## src/rtl/vga_scan_ctrl.sv

```systemverilog
// vga_scan_ctrl: 640x480@60 VGA raster scan with tile-map lookup.
// Drives per-pixel category/sprite data aligned with pixel_x/pixel_y/sync.
//
// Ports:
//   clk, rst_n          system clock, async active-low reset
//   map_addr  [8:0]     tile-map RAM address, row*MAP_COLS+col
//   map_data  [7:0]     RAM data, 1-clk latency: cat/dir/player
//   pixel_x/y [9:0]     position of the current output pixel
//   category  [3:0]     0 none, 1 wall, 2 tank, 3 bullet
//   addr      [9:0]     sprite pixel address {y[4:0],x[4:0]}
//   tank_direct [2:0]   direction code from the map entry
//   player_tank         player flag from the map entry
//   video_on            output pixel inside the active area
//   hsync, vsync        active-low syncs
//   frame_start         one-clk pulse when output becomes (0,0)

module vga_scan_ctrl #(
  parameter int CLK_DIV  = 4,
  parameter int H_ACTIVE = 640,
  parameter int H_FP     = 16,
  parameter int H_SYNC   = 96,
  parameter int H_BP     = 48,
  parameter int V_ACTIVE = 480,
  parameter int V_FP     = 10,
  parameter int V_SYNC   = 2,
  parameter int V_BP     = 33,
  parameter int MAP_COLS = 20
) (
  input  logic       clk,
  input  logic       rst_n,
  output logic [8:0] map_addr,
  input  logic [7:0] map_data,
  output logic [9:0] pixel_x,
  output logic [9:0] pixel_y,
  output logic [3:0] category,
  output logic [9:0] addr,
  output logic [2:0] tank_direct,
  output logic       player_tank,
  output logic       video_on,
  output logic       hsync,
  output logic       vsync,
  output logic       frame_start
);

  localparam int H_TOTAL = H_ACTIVE + H_FP + H_SYNC + H_BP;
  localparam int V_TOTAL = V_ACTIVE + V_FP + V_SYNC + V_BP;
  localparam int DW      = $clog2(CLK_DIV);

  localparam logic [9:0] H_ACT  = 10'(H_ACTIVE);
  localparam logic [9:0] H_SS   = 10'(H_ACTIVE + H_FP);
  localparam logic [9:0] H_SE   = 10'(H_ACTIVE + H_FP + H_SYNC - 1);
  localparam logic [9:0] H_LAST = 10'(H_TOTAL - 1);
  localparam logic [9:0] V_ACT  = 10'(V_ACTIVE);
  localparam logic [9:0] V_SS   = 10'(V_ACTIVE + V_FP);
  localparam logic [9:0] V_SE   = 10'(V_ACTIVE + V_FP + V_SYNC - 1);
  localparam logic [9:0] V_LAST = 10'(V_TOTAL - 1);

  localparam logic [DW-1:0] DIV_LAST = DW'(CLK_DIV - 1);

  logic [1:0]    rst_sync;
  logic          run;
  logic [DW-1:0] div;
  logic          primed;
  logic          pix_tick;
  logic          prime;
  logic          adv;
  logic          adv_d;
  logic          load;
  logic [9:0]    h_cnt;
  logic [9:0]    v_cnt;
  logic [9:0]    h_d;
  logic [9:0]    v_d;
  logic          act;
  logic [8:0]    row9;
  logic [8:0]    col9;
  logic [8:0]    row_x;
  logic          von_nxt;
  logic          in_dot;
  logic [3:0]    cat_nxt;

  // 2-flop release; assertion still clears everything at once
  always_ff @(posedge clk or negedge rst_n) begin
    if (!rst_n) rst_sync <= '0;
    else        rst_sync <= {rst_sync[0], 1'b1};
  end

  assign run = rst_sync[1];

  // The first run cycle is a priming slot: it pushes the reset
  // position (0,0) through the pipeline without moving the counters,
  // so the scan visibly starts at (0,0) with a frame_start.
  always_ff @(posedge clk or negedge rst_n) begin
    if (!rst_n) begin
      div    <= '0;
      primed <= 1'b0;
    end else if (run) begin
      div <= (div == DIV_LAST) ? '0 : div + DW'(1);
      if (div == '0) primed <= 1'b1;
    end
  end

  assign pix_tick = run && primed && (div == '0);
  assign prime    = run && !primed;
  assign adv      = pix_tick | prime;

  always_ff @(posedge clk or negedge rst_n) begin
    if (!rst_n) begin
      h_cnt <= '0;
      v_cnt <= '0;
    end else if (pix_tick) begin
      if (h_cnt == H_LAST) begin
        h_cnt <= '0;
        v_cnt <= (v_cnt == V_LAST) ? '0 : v_cnt + 10'd1;
      end else begin
        h_cnt <= h_cnt + 10'd1;
      end
    end
  end

  assign act  = (h_cnt < H_ACT) && (v_cnt < V_ACT);
  assign row9 = 9'(v_cnt[9:5]);
  assign col9 = 9'(h_cnt[9:5]);

  generate
    if (MAP_COLS == 20) begin : g_x20
      assign row_x = (row9 << 4) + (row9 << 2);
    end else begin : g_xn
      assign row_x = row9 * 9'(MAP_COLS);
    end
  endgenerate

  assign map_addr = act ? row_x + col9 : '0;

  // Counters are stable for CLK_DIV>=3 clks, so a plain one-clk
  // delay lines them up with map_data when the output loads.
  always_ff @(posedge clk or negedge rst_n) begin
    if (!rst_n) begin
      adv_d <= 1'b0;
      load  <= 1'b0;
      h_d   <= '0;
      v_d   <= '0;
    end else begin
      adv_d <= adv;
      load  <= adv_d;
      h_d   <= h_cnt;
      v_d   <= v_cnt;
    end
  end

  assign von_nxt = (h_d < H_ACT) && (v_d < V_ACT);
  assign in_dot  = (h_d[4:0] >= 5'd12) && (h_d[4:0] <= 5'd19) &&
                   (v_d[4:0] >= 5'd12) && (v_d[4:0] <= 5'd19);

  always_comb begin
    cat_nxt = 4'd0;
    unique case (1'b1)
      (map_data[7:4] == 4'd1),
      (map_data[7:4] == 4'd2): cat_nxt = map_data[7:4];
      (map_data[7:4] == 4'd3): cat_nxt = in_dot ? 4'd3 : 4'd0;
      default:                 cat_nxt = 4'd0;
    endcase
  end

  always_ff @(posedge clk or negedge rst_n) begin
    if (!rst_n) begin
      pixel_x     <= '0;
      pixel_y     <= '0;
      category    <= '0;
      addr        <= '0;
      tank_direct <= '0;
      player_tank <= 1'b0;
      video_on    <= 1'b0;
      hsync       <= 1'b1;
      vsync       <= 1'b1;
      frame_start <= 1'b0;
    end else begin
      frame_start <= 1'b0;
      if (load) begin
        pixel_x     <= h_d;
        pixel_y     <= v_d;
        video_on    <= von_nxt;
        hsync       <= !((h_d >= H_SS) && (h_d <= H_SE));
        vsync       <= !((v_d >= V_SS) && (v_d <= V_SE));
        frame_start <= (h_d == '0) && (v_d == '0);
        if (von_nxt) begin
          category    <= cat_nxt;
          addr        <= {v_d[4:0], h_d[4:0]};
          tank_direct <= map_data[3:1];
          player_tank <= map_data[0];
        end else begin
          category <= '0;
          addr     <= '0;
        end
      end
    end
  end

endmodule

```

## config.mk

```make
export PLATFORM = asap7
export DESIGN_NAME = vga_scan_ctrl
export DESIGN_NICKNAME = d
export VERILOG_FILES = /design/src/rtl/vga_scan_ctrl.sv
export SDC_FILE = /design/constraint.sdc
export NUM_CORES = 1
export LEC_CHECK = 0
export BUFFER_PORTS_ARGS = -buffer_cell BUFx4_ASAP7_75t_R
export CORE_AREA = 1 1 15.1 15.3
export CORNER = BC
export CTS_BUF_LIST = BUFx4_ASAP7_75t_R
export CTS_CLUSTER_DIAMETER = 20
export CTS_CLUSTER_SIZE = 14
export DETAILED_ROUTE_END_ITERATION = 10
export DIE_AREA = 0 0 16.1 16.3
export PLACE_DENSITY_LB_ADDON = 0.25
export SLEW_MARGIN = 0
export SYNTH_ARGS = -nofsm -noshare
export SYNTH_HDL_FRONTEND = slang
export SYNTH_SLANG_ARGS = --single-unit
```

## constraint.sdc

```tcl
# times in ps, capacitances in fF
create_clock -name clk -period 260 [get_ports clk]
set_clock_uncertainty 10 [all_clocks]
set_input_delay 26 -clock clk [delete_from_list [all_inputs] [get_ports clk]]
set_output_delay 26 -clock clk [all_outputs]
set_load 1 [all_outputs]
```

==> results of run 1 <==
==> worst max-delay path, cell delays in order, from the launching register on <==
cell	delay, ps
DFFASRHQNx1	52
BUFx3	19
OR2x2	20
FAx1	18
NAND2x1	15
BUFx3	18
MAJx2	19
AO21x1	17
AND3x1	14
AO21x1	17
BUFx4f	13
==> Yosys cell counts (2+ instances only) <==
| cell | instances | share of area |
|---|---|---|
| AOI21x1 | 8 | 0.016 |
| DFFASRHQNx1 | 87 | 0.56 |
| XNOR2x1 | 2 | 0.0060 |
| XNOR2x2 | 16 | 0.044 |
| AND3x1 | 7 | 0.010 |
| INVx1 | 82 | 0.061 |
| BUFx2 | 13 | 0.016 |
| OA21x2 | 25 | 0.044 |
| XOR2x2 | 2 | 0.0055 |
| AND2x2 | 17 | 0.025 |
| OR4x1 | 7 | 0.012 |
| NOR2x1 | 4 | 0.0060 |
| NAND2x1 | 25 | 0.037 |
| OR3x1 | 15 | 0.022 |
| AO22x1 | 10 | 0.022 |
| FAx1 | 3 | 0.010 |
| AO21x1 | 11 | 0.016 |
| MAJx2 | 3 | 0.0067 |
| OA211x2 | 3 | 0.0060 |
| OR5x1 | 6 | 0.012 |
| AND4x1 | 12 | 0.021 |
| OAI21x1 | 4 | 0.0080 |
| OR2x2 | 3 | 0.0045 |
==> kinds of logic after synthesis <==
kind of cell,after synthesis,synth area share
AND/OR/NAND/NOR,103,0.167
buffers and inverters,96,0.0799
flip-flops,87,0.563
AO/OA/AOI/OAI,63,0.117
XOR/XNOR,20,0.0553
adder cells (fa/ha/maj),6,0.0172
other,2,0.00149
==> layout make-up <==
type | instances | area [um2]
clock buffers | 9 | 0.919
clock inverters | 7 | 0.875
fillers | 945 | 121
inverters | 82 | 3.59
multi-input cells | 192 | 21.4
flip-flops and latches | 87 | 33.0
well taps | 104 | 3.03
tie cells | 90 | 3.94
repair buffers | 94 | 9.42
==> flip-flops by register name, summed over array words and instances (netlist names) <==
signal / cells
addr: 10
h_cnt: 10
h_d: 10
pixel_x: 10
pixel_y: 10
v_cnt: 10
v_d: 10
tank_direct: 3
category: 2
div: 2
rst_sync: 2
adv_d: 1
frame_start: 1
hsync: 1
load: 1
player_tank: 1
primed: 1
video_on: 1
vsync: 1
==> metrics by stage <==
step | instance area (um2) | cells | worst slack [ps] | util | power (mW)
final | 76.1 | 665 | -47.8 | 0.386 | 1.52
after global routing | 76.1 | 665 | -59.1 | 0.386 | 1.59
after CTS | 75.0 | 660 | -52.4 | 0.381 | 1.54
after detailed placement | 71.6 | 627 | -7.76 | 0.363 | 1.24
after global placement | 71.6 | 627 | -6.90 | 0.363 | 1.24
after floorplan | 62.4 | 465 | 0.114 | - | 1.03
==> power by group through the flow <==
stage | combinational (mW) | clock (mW) | sequential [mW]
after floorplan | 0.373 | 0 | 0.654
after global placement | 0.573 | 0 | 0.662
after detailed placement | 0.576 | 0 | 0.664
after CTS | 0.583 | 0.305 | 0.650
after global routing | 0.609 | 0.321 | 0.657
final | 0.576 | 0.299 | 0.649
==> repair_timing <==
action | in CTS | in global routing
setup endpoints to repair | 9 | 9
pin swaps | 12 | 12
hold endpoints to repair | 52 | 0
setup buffers | 4 | 5
resized for setup | 12 | 18
hold buffers | 13 | 0
==> routing by layer <==
layer / vias up / track usage / part of all wire
M6: 0 / 0 / 0
M2: 2185 / 0.128 / 0.42
M3: 168 / 0.0986 / 0.47
M5: 0 / 0.0202 / 0.029
M7: - / 0 / 0
M4: 32 / 0.0166 / 0.078
M1: 1465 / - / -
==> worst paths after layout <==
check / start / to / slack (ps) / cells after the start
max: v_cnt[5]$_DFFE_PN0P_ / map_addr[7] / -48 / 10
min: map_data[0] / player_tank$_DFFE_PN0P_ / 6 / 4
max reg2reg: h_cnt[0]$_DFFE_PN0P_ / v_cnt[4]$_DFFE_PN0P_ / 29 / 5
min reg2reg: rst_sync[0]$_DFF_PN0_ / rst_sync[1]$_DFF_PN0_ / 21 / 1
max in group asynchronous: rst_n / load$_DFF_PN0_ / 160 / 5
min in group asynchronous: rst_n / vsync$_DFFE_PN1P_ / 12 / 5
==> results.toml, run 1 <==
[detailed_routing]
wl_m4_um = 85
detail_route.wl_per_cell_um = 1.64
wirelength_m2_um = 457
detailedRoute.firstIterationViolations = 105
antenna_violating_nets_post_route = 0
avgViaCountPerCell = 5.79
wl_m3_um = 515
detail_route.first_pass.iterations = 4
vias = 3850
post-route-drc-count = 0
routed_wirelength_mm = 1.09

[synthesis]
synth-async-reset-ratio = 1.00
synth-main-ff-cell = "DFFASRHQNx1"
ys_warn_count = 1
syn_inst = 377
synth_cell_types = 35
synth_seq_cells = 87
synthesis.area_um2 = 58.6
ys_seq_area_frac = 0.563
postSynthAreaPerCell_um2 = 0.155

[floorplan]
dieHeight_um = 16.3
floorplan.rows = 52
die_area_um2 = 262
core-area_um2 = 197
ioPinCount = 61
initial_core_util = 0.297
die_x_um = 16.1

[timing]
layout_worst_path_cycle_share = 1.18
rsz0062_at_grt = "yes"
post_layout_minimum_cycle_time_ps = 308
max_clock_freq_mhz = 3250
setup_viol = 6
final.setup.tns_ps = -167
measured_slew_at_the_worst_slew_check_pin_ps = 154
worst_slew_margin_rel = 0.519
timing.final.max_slew_violations = 0
finalHoldWorstSlack_ps = 6.27
finalWorstSetupSlack_ps = -47.8
final_hold_viol_count = 0

[setup_path]
start_kind = "flip-flop"
required_ps = 224
startpoint_to_endpoint_class_of_the_critical_path = "flip-flop to output pin"
worstSetupEndpointType = "output pin"
critical_path.max_fanout = 2
cp.arrival_ps = 272

[power]
p_int_mw = 1.01
power_frac_seq = 0.426
sw_pwr_mw = 0.512
switching_share = 0.336
power.leakage_nw = 38.8
vdd_drop_max_v = 0.00418
power.combinational.fraction = 0.378
clockPowerShare = 0.196
power_per_cell_area_mw_per_mm2 = 20000

[grt]
grt_pass1_vias = 3535
pin_count_of_the_biggest_net_entering_global_routing = 45
grt_pass1_wl_mm = 1.79
grt.total_usage = 0.0534
globalRouteOverflowTotal = 0

[finish]
layout_commonest_cell = "TIEHIx1"
nNetsFinal = 569
antenna-diode-count = 0
share_of_final_layout_standard_cells_stronger_than_drive_strength_1 = 0.328
layout_common_cells = "TIEHIx1, DFFASRHQNx1, INVx1"
area_growth_from_synthesis_to_layout_pct = 29.9

[cts]
clockRootBuffer = "BUFx4"
htree_levels = 3
cts_tree = "done"
cts.sink_count = 87
number_of_buffers_inserted_during_clock_tree_synthesis = 9
cts_buffer_depth = 2
clk-insertion-delay-late_ps = 50
cts_clk_pin_slew_worst_paths_ps = 22

[outcome]
violations = "setup timing"
outcome = "finished with violations"

[placement]
numPortBuffers = 58
place_hpwl_um = 809
gp_congestion = 0.538

[run]
maxCapViolations = 0

[min_path]
hold_path.class = "input pin to flip-flop"
No activity file was read; power rests on OpenSTA's default activity.
==> run 2: changes to the inputs <==
--- a/config.mk
+++ b/config.mk
@@ -5,14 +5,15 @@
 export SDC_FILE = /design/constraint.sdc
 export NUM_CORES = 1
 export LEC_CHECK = 0
+export ABC_CLOCK_PERIOD_IN_PS = 360
 export BUFFER_PORTS_ARGS = -buffer_cell BUFx4_ASAP7_75t_R
-export CORE_AREA = 1 1 15.1 15.3
+export CORE_AREA = 1 1 12.4 12.6
 export CORNER = BC
 export CTS_BUF_LIST = BUFx4_ASAP7_75t_R
 export CTS_CLUSTER_DIAMETER = 20
 export CTS_CLUSTER_SIZE = 14
 export DETAILED_ROUTE_END_ITERATION = 10
-export DIE_AREA = 0 0 16.1 16.3
+export DIE_AREA = 0 0 13.4 13.6
 export PLACE_DENSITY_LB_ADDON = 0.25
 export SLEW_MARGIN = 0
 export SYNTH_ARGS = -nofsm -noshare
==> constraint.sdc (replaced) <==
# times in ps, capacitances in fF
create_clock -name clk -period 360 [get_ports clk]
set_clock_uncertainty 10 [all_clocks]
set_input_delay 36 -clock clk [delete_from_list [all_inputs] [get_ports clk]]
set_output_delay 36 -clock clk [all_outputs]
set_load 1 [all_outputs]
==> run 2 against run 1 <==
Compared with the run above: sequential power down 27%; clock-buffer cell count up 2; worst setup slack better by 66 ps; die area is 31% lower; highest routed layer unchanged; worst hold slack got worse by 8.0 ps; the flow finishes with violations (hold timing); routed wire length down 10%; power fell by 29%; via count is 5.0% lower; clock power fell by 31%; global-route usage up 1.5 points; largest cell class unchanged.
==> results.toml, run 2 (same netlist as run 1, synthesis figures left out) <==
[timing]
final_hold_viol_count = 1
setup_viol = 0
layout_worst_path_cycle_share = 0.951
measured_slew_at_the_worst_slew_check_pin_ps = 192
finalHoldWorstSlack_ps = -1.74
max_clock_freq_mhz = 2920
timing.final.max_slew_violations = 0
rsz0062_at_grt = "no"
post_layout_minimum_cycle_time_ps = 342
worst_slew_margin_rel = 0.399
final.setup.tns_ps = 0
finalWorstSetupSlack_ps = 17.7

[detailed_routing]
detail_route.wl_per_cell_um = 1.60
detailedRoute.firstIterationViolations = 117
routed_wirelength_um = 982
avgViaCountPerCell = 5.98
vias = 3658
antenna_violating_nets_post_route = 0
detail_route.first_pass.iterations = 2
post-route-drc-count = 0

[cts]
ctsResizeCount = 0
clk-insertion-delay-late_ps = 48
cts.sink_count = 87
number_of_buffers_inserted_during_clock_tree_synthesis = 9
cts_tree = "done"
cts_clk_pin_slew_worst_paths_ps = 19
htree_levels = 3
cts_buffer_depth = 2
clockRootBuffer = "BUFx4"

[placement]
place_worst_setup_slack_ps = 60.5
place_hpwl_um = 723
gp_congestion = 0.527
numPortBuffers = 58

[finish]
final_util = 0.556
share_of_final_layout_standard_cells_stronger_than_drive_strength_1 = 0.284
layout_commonest_cell = "TIEHIx1"
layout_common_cells = "TIEHIx1, DFFASRHQNx1, INVx1"
nNetsFinal = 536
area_growth_from_synthesis_to_layout_pct = 22.1
fillerInstances = 672
antenna-diode-count = 0

[setup_path]
worstSetupEndpointType = "output pin"
regToRegSetupSlack_ps = 121
cp_slowest_stage_delay_ps = 51
path_cells = "BUFx3 -> OR2x2 -> FAx1 -> NAND2x1 -> FAx1 -> OR3x1 -> OA211x2 -> AND2x2 -> BUFx4"
startpoint_to_endpoint_class_of_the_critical_path = "flip-flop to output pin"
start_kind = "flip-flop"
critical-path-top-cell-by-count = "FAx1"
critical_path.max_fanout = 10
worst_path_max_delay_cell = "DFFASRHQNx1"
cp.arrival_ps = 296
required_ps = 314

[power]
power.leakage_nw = 33.3
p_int_mw = 0.734
sw_pwr_mw = 0.350
vdd_drop_max_v = 0.00507
power.combinational.fraction = 0.377
clockPowerShare = 0.189
power_per_cell_area_mw_per_mm2 = 15200
switching_share = 0.323
power_frac_seq = 0.434

[floorplan]
die_x_um = 13.4
dieHeight_um = 13.6
core-area_um2 = 129
floorplan.rows = 42
ioPinCount = 61
die_area_um2 = 182
initial_core_util = 0.456

[outcome]
outcome = "finished with violations"
violations = "hold timing"

[run]
maxCapViolations = 0

[grt]
grt_pass1_wl_mm = 1.60
grt_pass1_vias = 3371
globalRouteOverflowTotal = 0
pin_count_of_the_biggest_net_entering_global_routing = 88
grt.total_usage = 0.0686

[min_path]
hold_path.class = "input pin to async pin"
## run 2: cell types whose count changed in the layout (fill, tap and decap cells not counted), sizes merged
cell / previous run / this run
BUF: 103 / 72
CKINVDC: 1 / 0
INV: 88 / 87
## run 2: path summary, 6_finish.rpt
kind / from / depth (start not counted) / to
worst max-delay path: v_cnt[5]$_DFFE_PN0P_ / 9 / map_addr[8]
worst min-delay path: rst_n / 1 / addr[5]$_DFFE_PN0P_
worst max register to register: h_cnt[0]$_DFFE_PN0P_ / 5 / v_cnt[4]$_DFFE_PN0P_
worst min register to register: adv_d$_DFF_PN0_ / 1 / load$_DFF_PN0_
max in group asynchronous: rst_n / 1 / hsync$_DFFE_PN1P_
min in group clk: map_data[3] / 3 / tank_direct[2]$_DFFE_PN0P_
## run 2: timing repair
action	CTS	global route
hold buffers	0	0
setup buffers	0	1
setup endpoints to repair	0	1
## run 2: worst max-delay path: cells and delay by family (launching register included)
| family | cells | cell delay [ps] |
|---|---|---|
| AND/OR/NAND/NOR | 4 | 87 |
| buffers and inverters | 2 | 42 |
| adder cells (fa/ha/maj) | 2 | 43 |
| AO/OA/AOI/OAI | 1 | 25 |
| flip-flops | 1 | 51 |
## run 2: final cells by class
type                    instances  area (um2)  share of cell area
clock buffers                  11        1.12              0.0157
clock inverters                 5       0.408             0.00571
inverters                      82        3.59              0.0502
multi-input cells             192        20.8               0.291
flip-flops and latches         87        33.0               0.461
well taps                      84        2.45              0.0343
tie cells                      90        3.94              0.0551
repair buffers                 61        6.18              0.0865
## run 2: stage by stage
stage | total power, mW | std cells | instance area, um2
after CTS | 1.09 | 611 | 71.4
after floorplan | 0.742 | 465 | 62.4
after global routing | 1.13 | 612 | 71.5
final | 1.08 | 612 | 71.5
after detailed placement | 0.892 | 595 | 69.9
after global placement | 0.887 | 595 | 69.9
## run 2: power groups by stage
stage / Sequential (mW) / Combinational, mW / Clock (mW)
after floorplan: 0.473 / 0.269 / 0
after global placement: 0.479 / 0.408 / 0
after detailed placement: 0.480 / 0.411 / 0
after CTS: 0.471 / 0.413 / 0.209
after global routing: 0.476 / 0.431 / 0.222
final: 0.471 / 0.408 / 0.205
## run 2: metal layers
layer  up-vias  track usage  routed length [um]
M1        1399            -                   -
M2        2024        0.164                 407
M3         204        0.130                 467
M4          31       0.0196                  81
M5           0       0.0250                  26
M6           0            0                   0
M7           -            0                   0
==> run 3: changes to the inputs <==
--- a/config.mk
+++ b/config.mk
@@ -5,8 +5,10 @@
 export SDC_FILE = /design/constraint.sdc
 export NUM_CORES = 1
 export LEC_CHECK = 0
-export ABC_CLOCK_PERIOD_IN_PS = 360
+export ABC_CLOCK_PERIOD_IN_PS = 430
 export BUFFER_PORTS_ARGS = -buffer_cell BUFx4_ASAP7_75t_R
+export CELL_PAD_IN_SITES_DETAIL_PLACEMENT = 1
+export CELL_PAD_IN_SITES_GLOBAL_PLACEMENT = 1
 export CORE_AREA = 1 1 12.4 12.6
 export CORNER = BC
 export CTS_BUF_LIST = BUFx4_ASAP7_75t_R
@@ -15,7 +17,6 @@
 export DETAILED_ROUTE_END_ITERATION = 10
 export DIE_AREA = 0 0 13.4 13.6
 export PLACE_DENSITY_LB_ADDON = 0.25
-export SLEW_MARGIN = 0
 export SYNTH_ARGS = -nofsm -noshare
 export SYNTH_HDL_FRONTEND = slang
 export SYNTH_SLANG_ARGS = --single-unit
==> constraint.sdc (replaced) <==
# times in ps, capacitances in fF
create_clock -name clk -period 430 [get_ports clk]
set_clock_uncertainty 10 [all_clocks]
set_input_delay 43 -clock clk [delete_from_list [all_inputs] [get_ports clk]]
set_output_delay 43 -clock clk [all_outputs]
set_load 1 [all_outputs]
==> run 3 against run 2 <==
Compared with the run above: the flow now finishes without violations; clock power decreased by 23%; critical path depth decreased by 2; sequential power decreased by 16%; power decreased by 17%.
==> results.toml, run 3 (same netlist as run 1, synthesis figures left out) <==
[finish]
fin_cells = 610
layout_commonest_cell = "TIEHIx1"
antenna-diode-count = 0
layout_common_cells = "TIEHIx1, DFFASRHQNx1, INVx1"
fin_area_um2 = 71.2
nNetsFinal = 535
area_growth_from_synthesis_to_layout_pct = 21.5
share_of_final_layout_standard_cells_stronger_than_drive_strength_1 = 0.281

[detailed_routing]
top_layer_used = "M5"
wl_m3_um = 528
detail_route.first_pass.iterations = 2
routed_wirelength_mm = 1.06
avgViaCountPerCell = 6.19
wirelength_m2_um = 424
detail_route.wl_per_cell_um = 1.74
detailedRoute.firstIterationViolations = 127
post-route-drc-count = 0
antenna_violating_nets_post_route = 0
wl_m4_um = 67
vias = 3778

[power]
power_per_cell_area_mw_per_mm2 = 12600
power.leakage_nw = 32.9
vdd_drop_max_v = 0.00423

[outcome]
outcome = "completed"

[grt]
pin_count_of_the_biggest_net_entering_global_routing = 88
grt_pass1_vias = 3611
grt_pass1_wl_mm = 1.74
grt.total_usage = 0.0751
globalRouteOverflowTotal = 0

[floorplan]
floorplan.rows = 42
dieHeight_um = 13.6
initial_core_util = 0.456
ioPinCount = 61
core-area_um2 = 129
die_area_um2 = 182
die_x_um = 13.4

[setup_path]
timing.rr.start = "h_cnt[0]$_DFFE_PN0P_"
regToRegSetupSlack_ps = 192
path_delay_family = "adder cells"
start_kind = "flip-flop"
cp_slowest_stage_delay_ps = 73
path_cells = "FAx1 -> NAND2x1 -> FAx1 -> OR3x1 -> OA211x2 -> AND2x2 -> BUFx4"
path_buf_inv = 1
required_ps = 377
worst_path_max_delay_cell = "DFFASRHQNx1"
critical-path-top-cell-by-count = "FAx1"
worstSetupEndpointType = "output pin"
reg2reg_to = "v_cnt[6]$_DFFE_PN0P_"
startpoint_to_endpoint_class_of_the_critical_path = "flip-flop to output pin"
cp.arrival_ps = 327
critical_path.max_fanout = 11
reg2regPathDepth = 5

[timing]
rsz0062_at_grt = "no"
max_clock_freq_mhz = 2630
finalHoldWorstSlack_ps = 2.10
final_hold_viol_count = 0
post_layout_minimum_cycle_time_ps = 380
measured_slew_at_the_worst_slew_check_pin_ps = 193
worst_slew_margin_rel = 0.396
layout_worst_path_cycle_share = 0.883
final.setup.tns_ps = 0
setup_viol = 0
timing.final.max_slew_violations = 0

[cts]
htree_levels = 3
cts_clk_pin_slew_worst_paths_ps = 18
clockRootBuffer = "BUFx4"
hold_buffers = 0
cts_tree = "done"
ctsResizeCount = 0
post-cts-setup-buffer-count = 0
number_of_buffers_inserted_during_clock_tree_synthesis = 9
cts_buffer_depth = 2
cts.sink_count = 87
clk-insertion-delay-late_ps = 48

[run]
maxCapViolations = 0

[min_path]
hold_path.class = "input pin to async pin"

[placement]
place_hpwl_um = 771
placement_stage_cell_area_um2 = 69.9
gp_congestion = 0.522
numPortBuffers = 58
post-place-cells = 595
run 3: cell types whose count changed in the layout (fill, tap and decap cells not counted), sizes merged:
cell | before | now
BUF | 72 | 69
INV | 87 | 88
run 3: area by class of cell:
cell class / count / area [um2]
Inverter: 82 / 3.59
Sequential cell: 87 / 33.0
Clock inverter: 6 / 0.379
Tap cell: 84 / 2.45
Clock buffer: 9 / 0.919
Fill cell: 900 / 57.4
Multi-Input combinational cell: 192 / 20.8
Tie cell: 90 / 3.94
Timing Repair Buffer: 60 / 6.09
run 3: per-layer routing:
metal  vias up  global-route usage
M1        1395                   -
M2        2173               0.171
M3         170               0.147
M4          40              0.0191
M5           0              0.0333
M6           0                   0
M7           -                   0
run 3: where the power goes:
group          leakage [nW]  switching, mW  internal (mW)
logic                  22.5          0.147          0.199
registers              9.46         0.0455          0.348
clock network         0.913          0.102         0.0555
run 3: worst max-delay path by stage:
stage	from	cells past startpoint	end
floorplan	v_cnt[7]$_DFFE_PN0P_	6	map_addr[8]
global placement	v_cnt[5]$_DFFE_PN0P_	7	map_addr[8]
detailed placement	v_cnt[5]$_DFFE_PN0P_	7	map_addr[8]
CTS	v_cnt[5]$_DFFE_PN0P_	7	map_addr[8]
global route	v_cnt[5]$_DFFE_PN0P_	7	map_addr[8]
finish	v_cnt[5]$_DFFE_PN0P_	7	map_addr[8]
run 3: through the flow:
stage	utilization	power, mW	setup slack [ps]
after CTS	0.554	0.905	50.0
after detailed placement	0.543	0.750	104
final	0.554	0.898	50.3
after global routing	0.554	0.932	38.7
after floorplan	-	0.621	153
after global placement	0.543	0.743	109
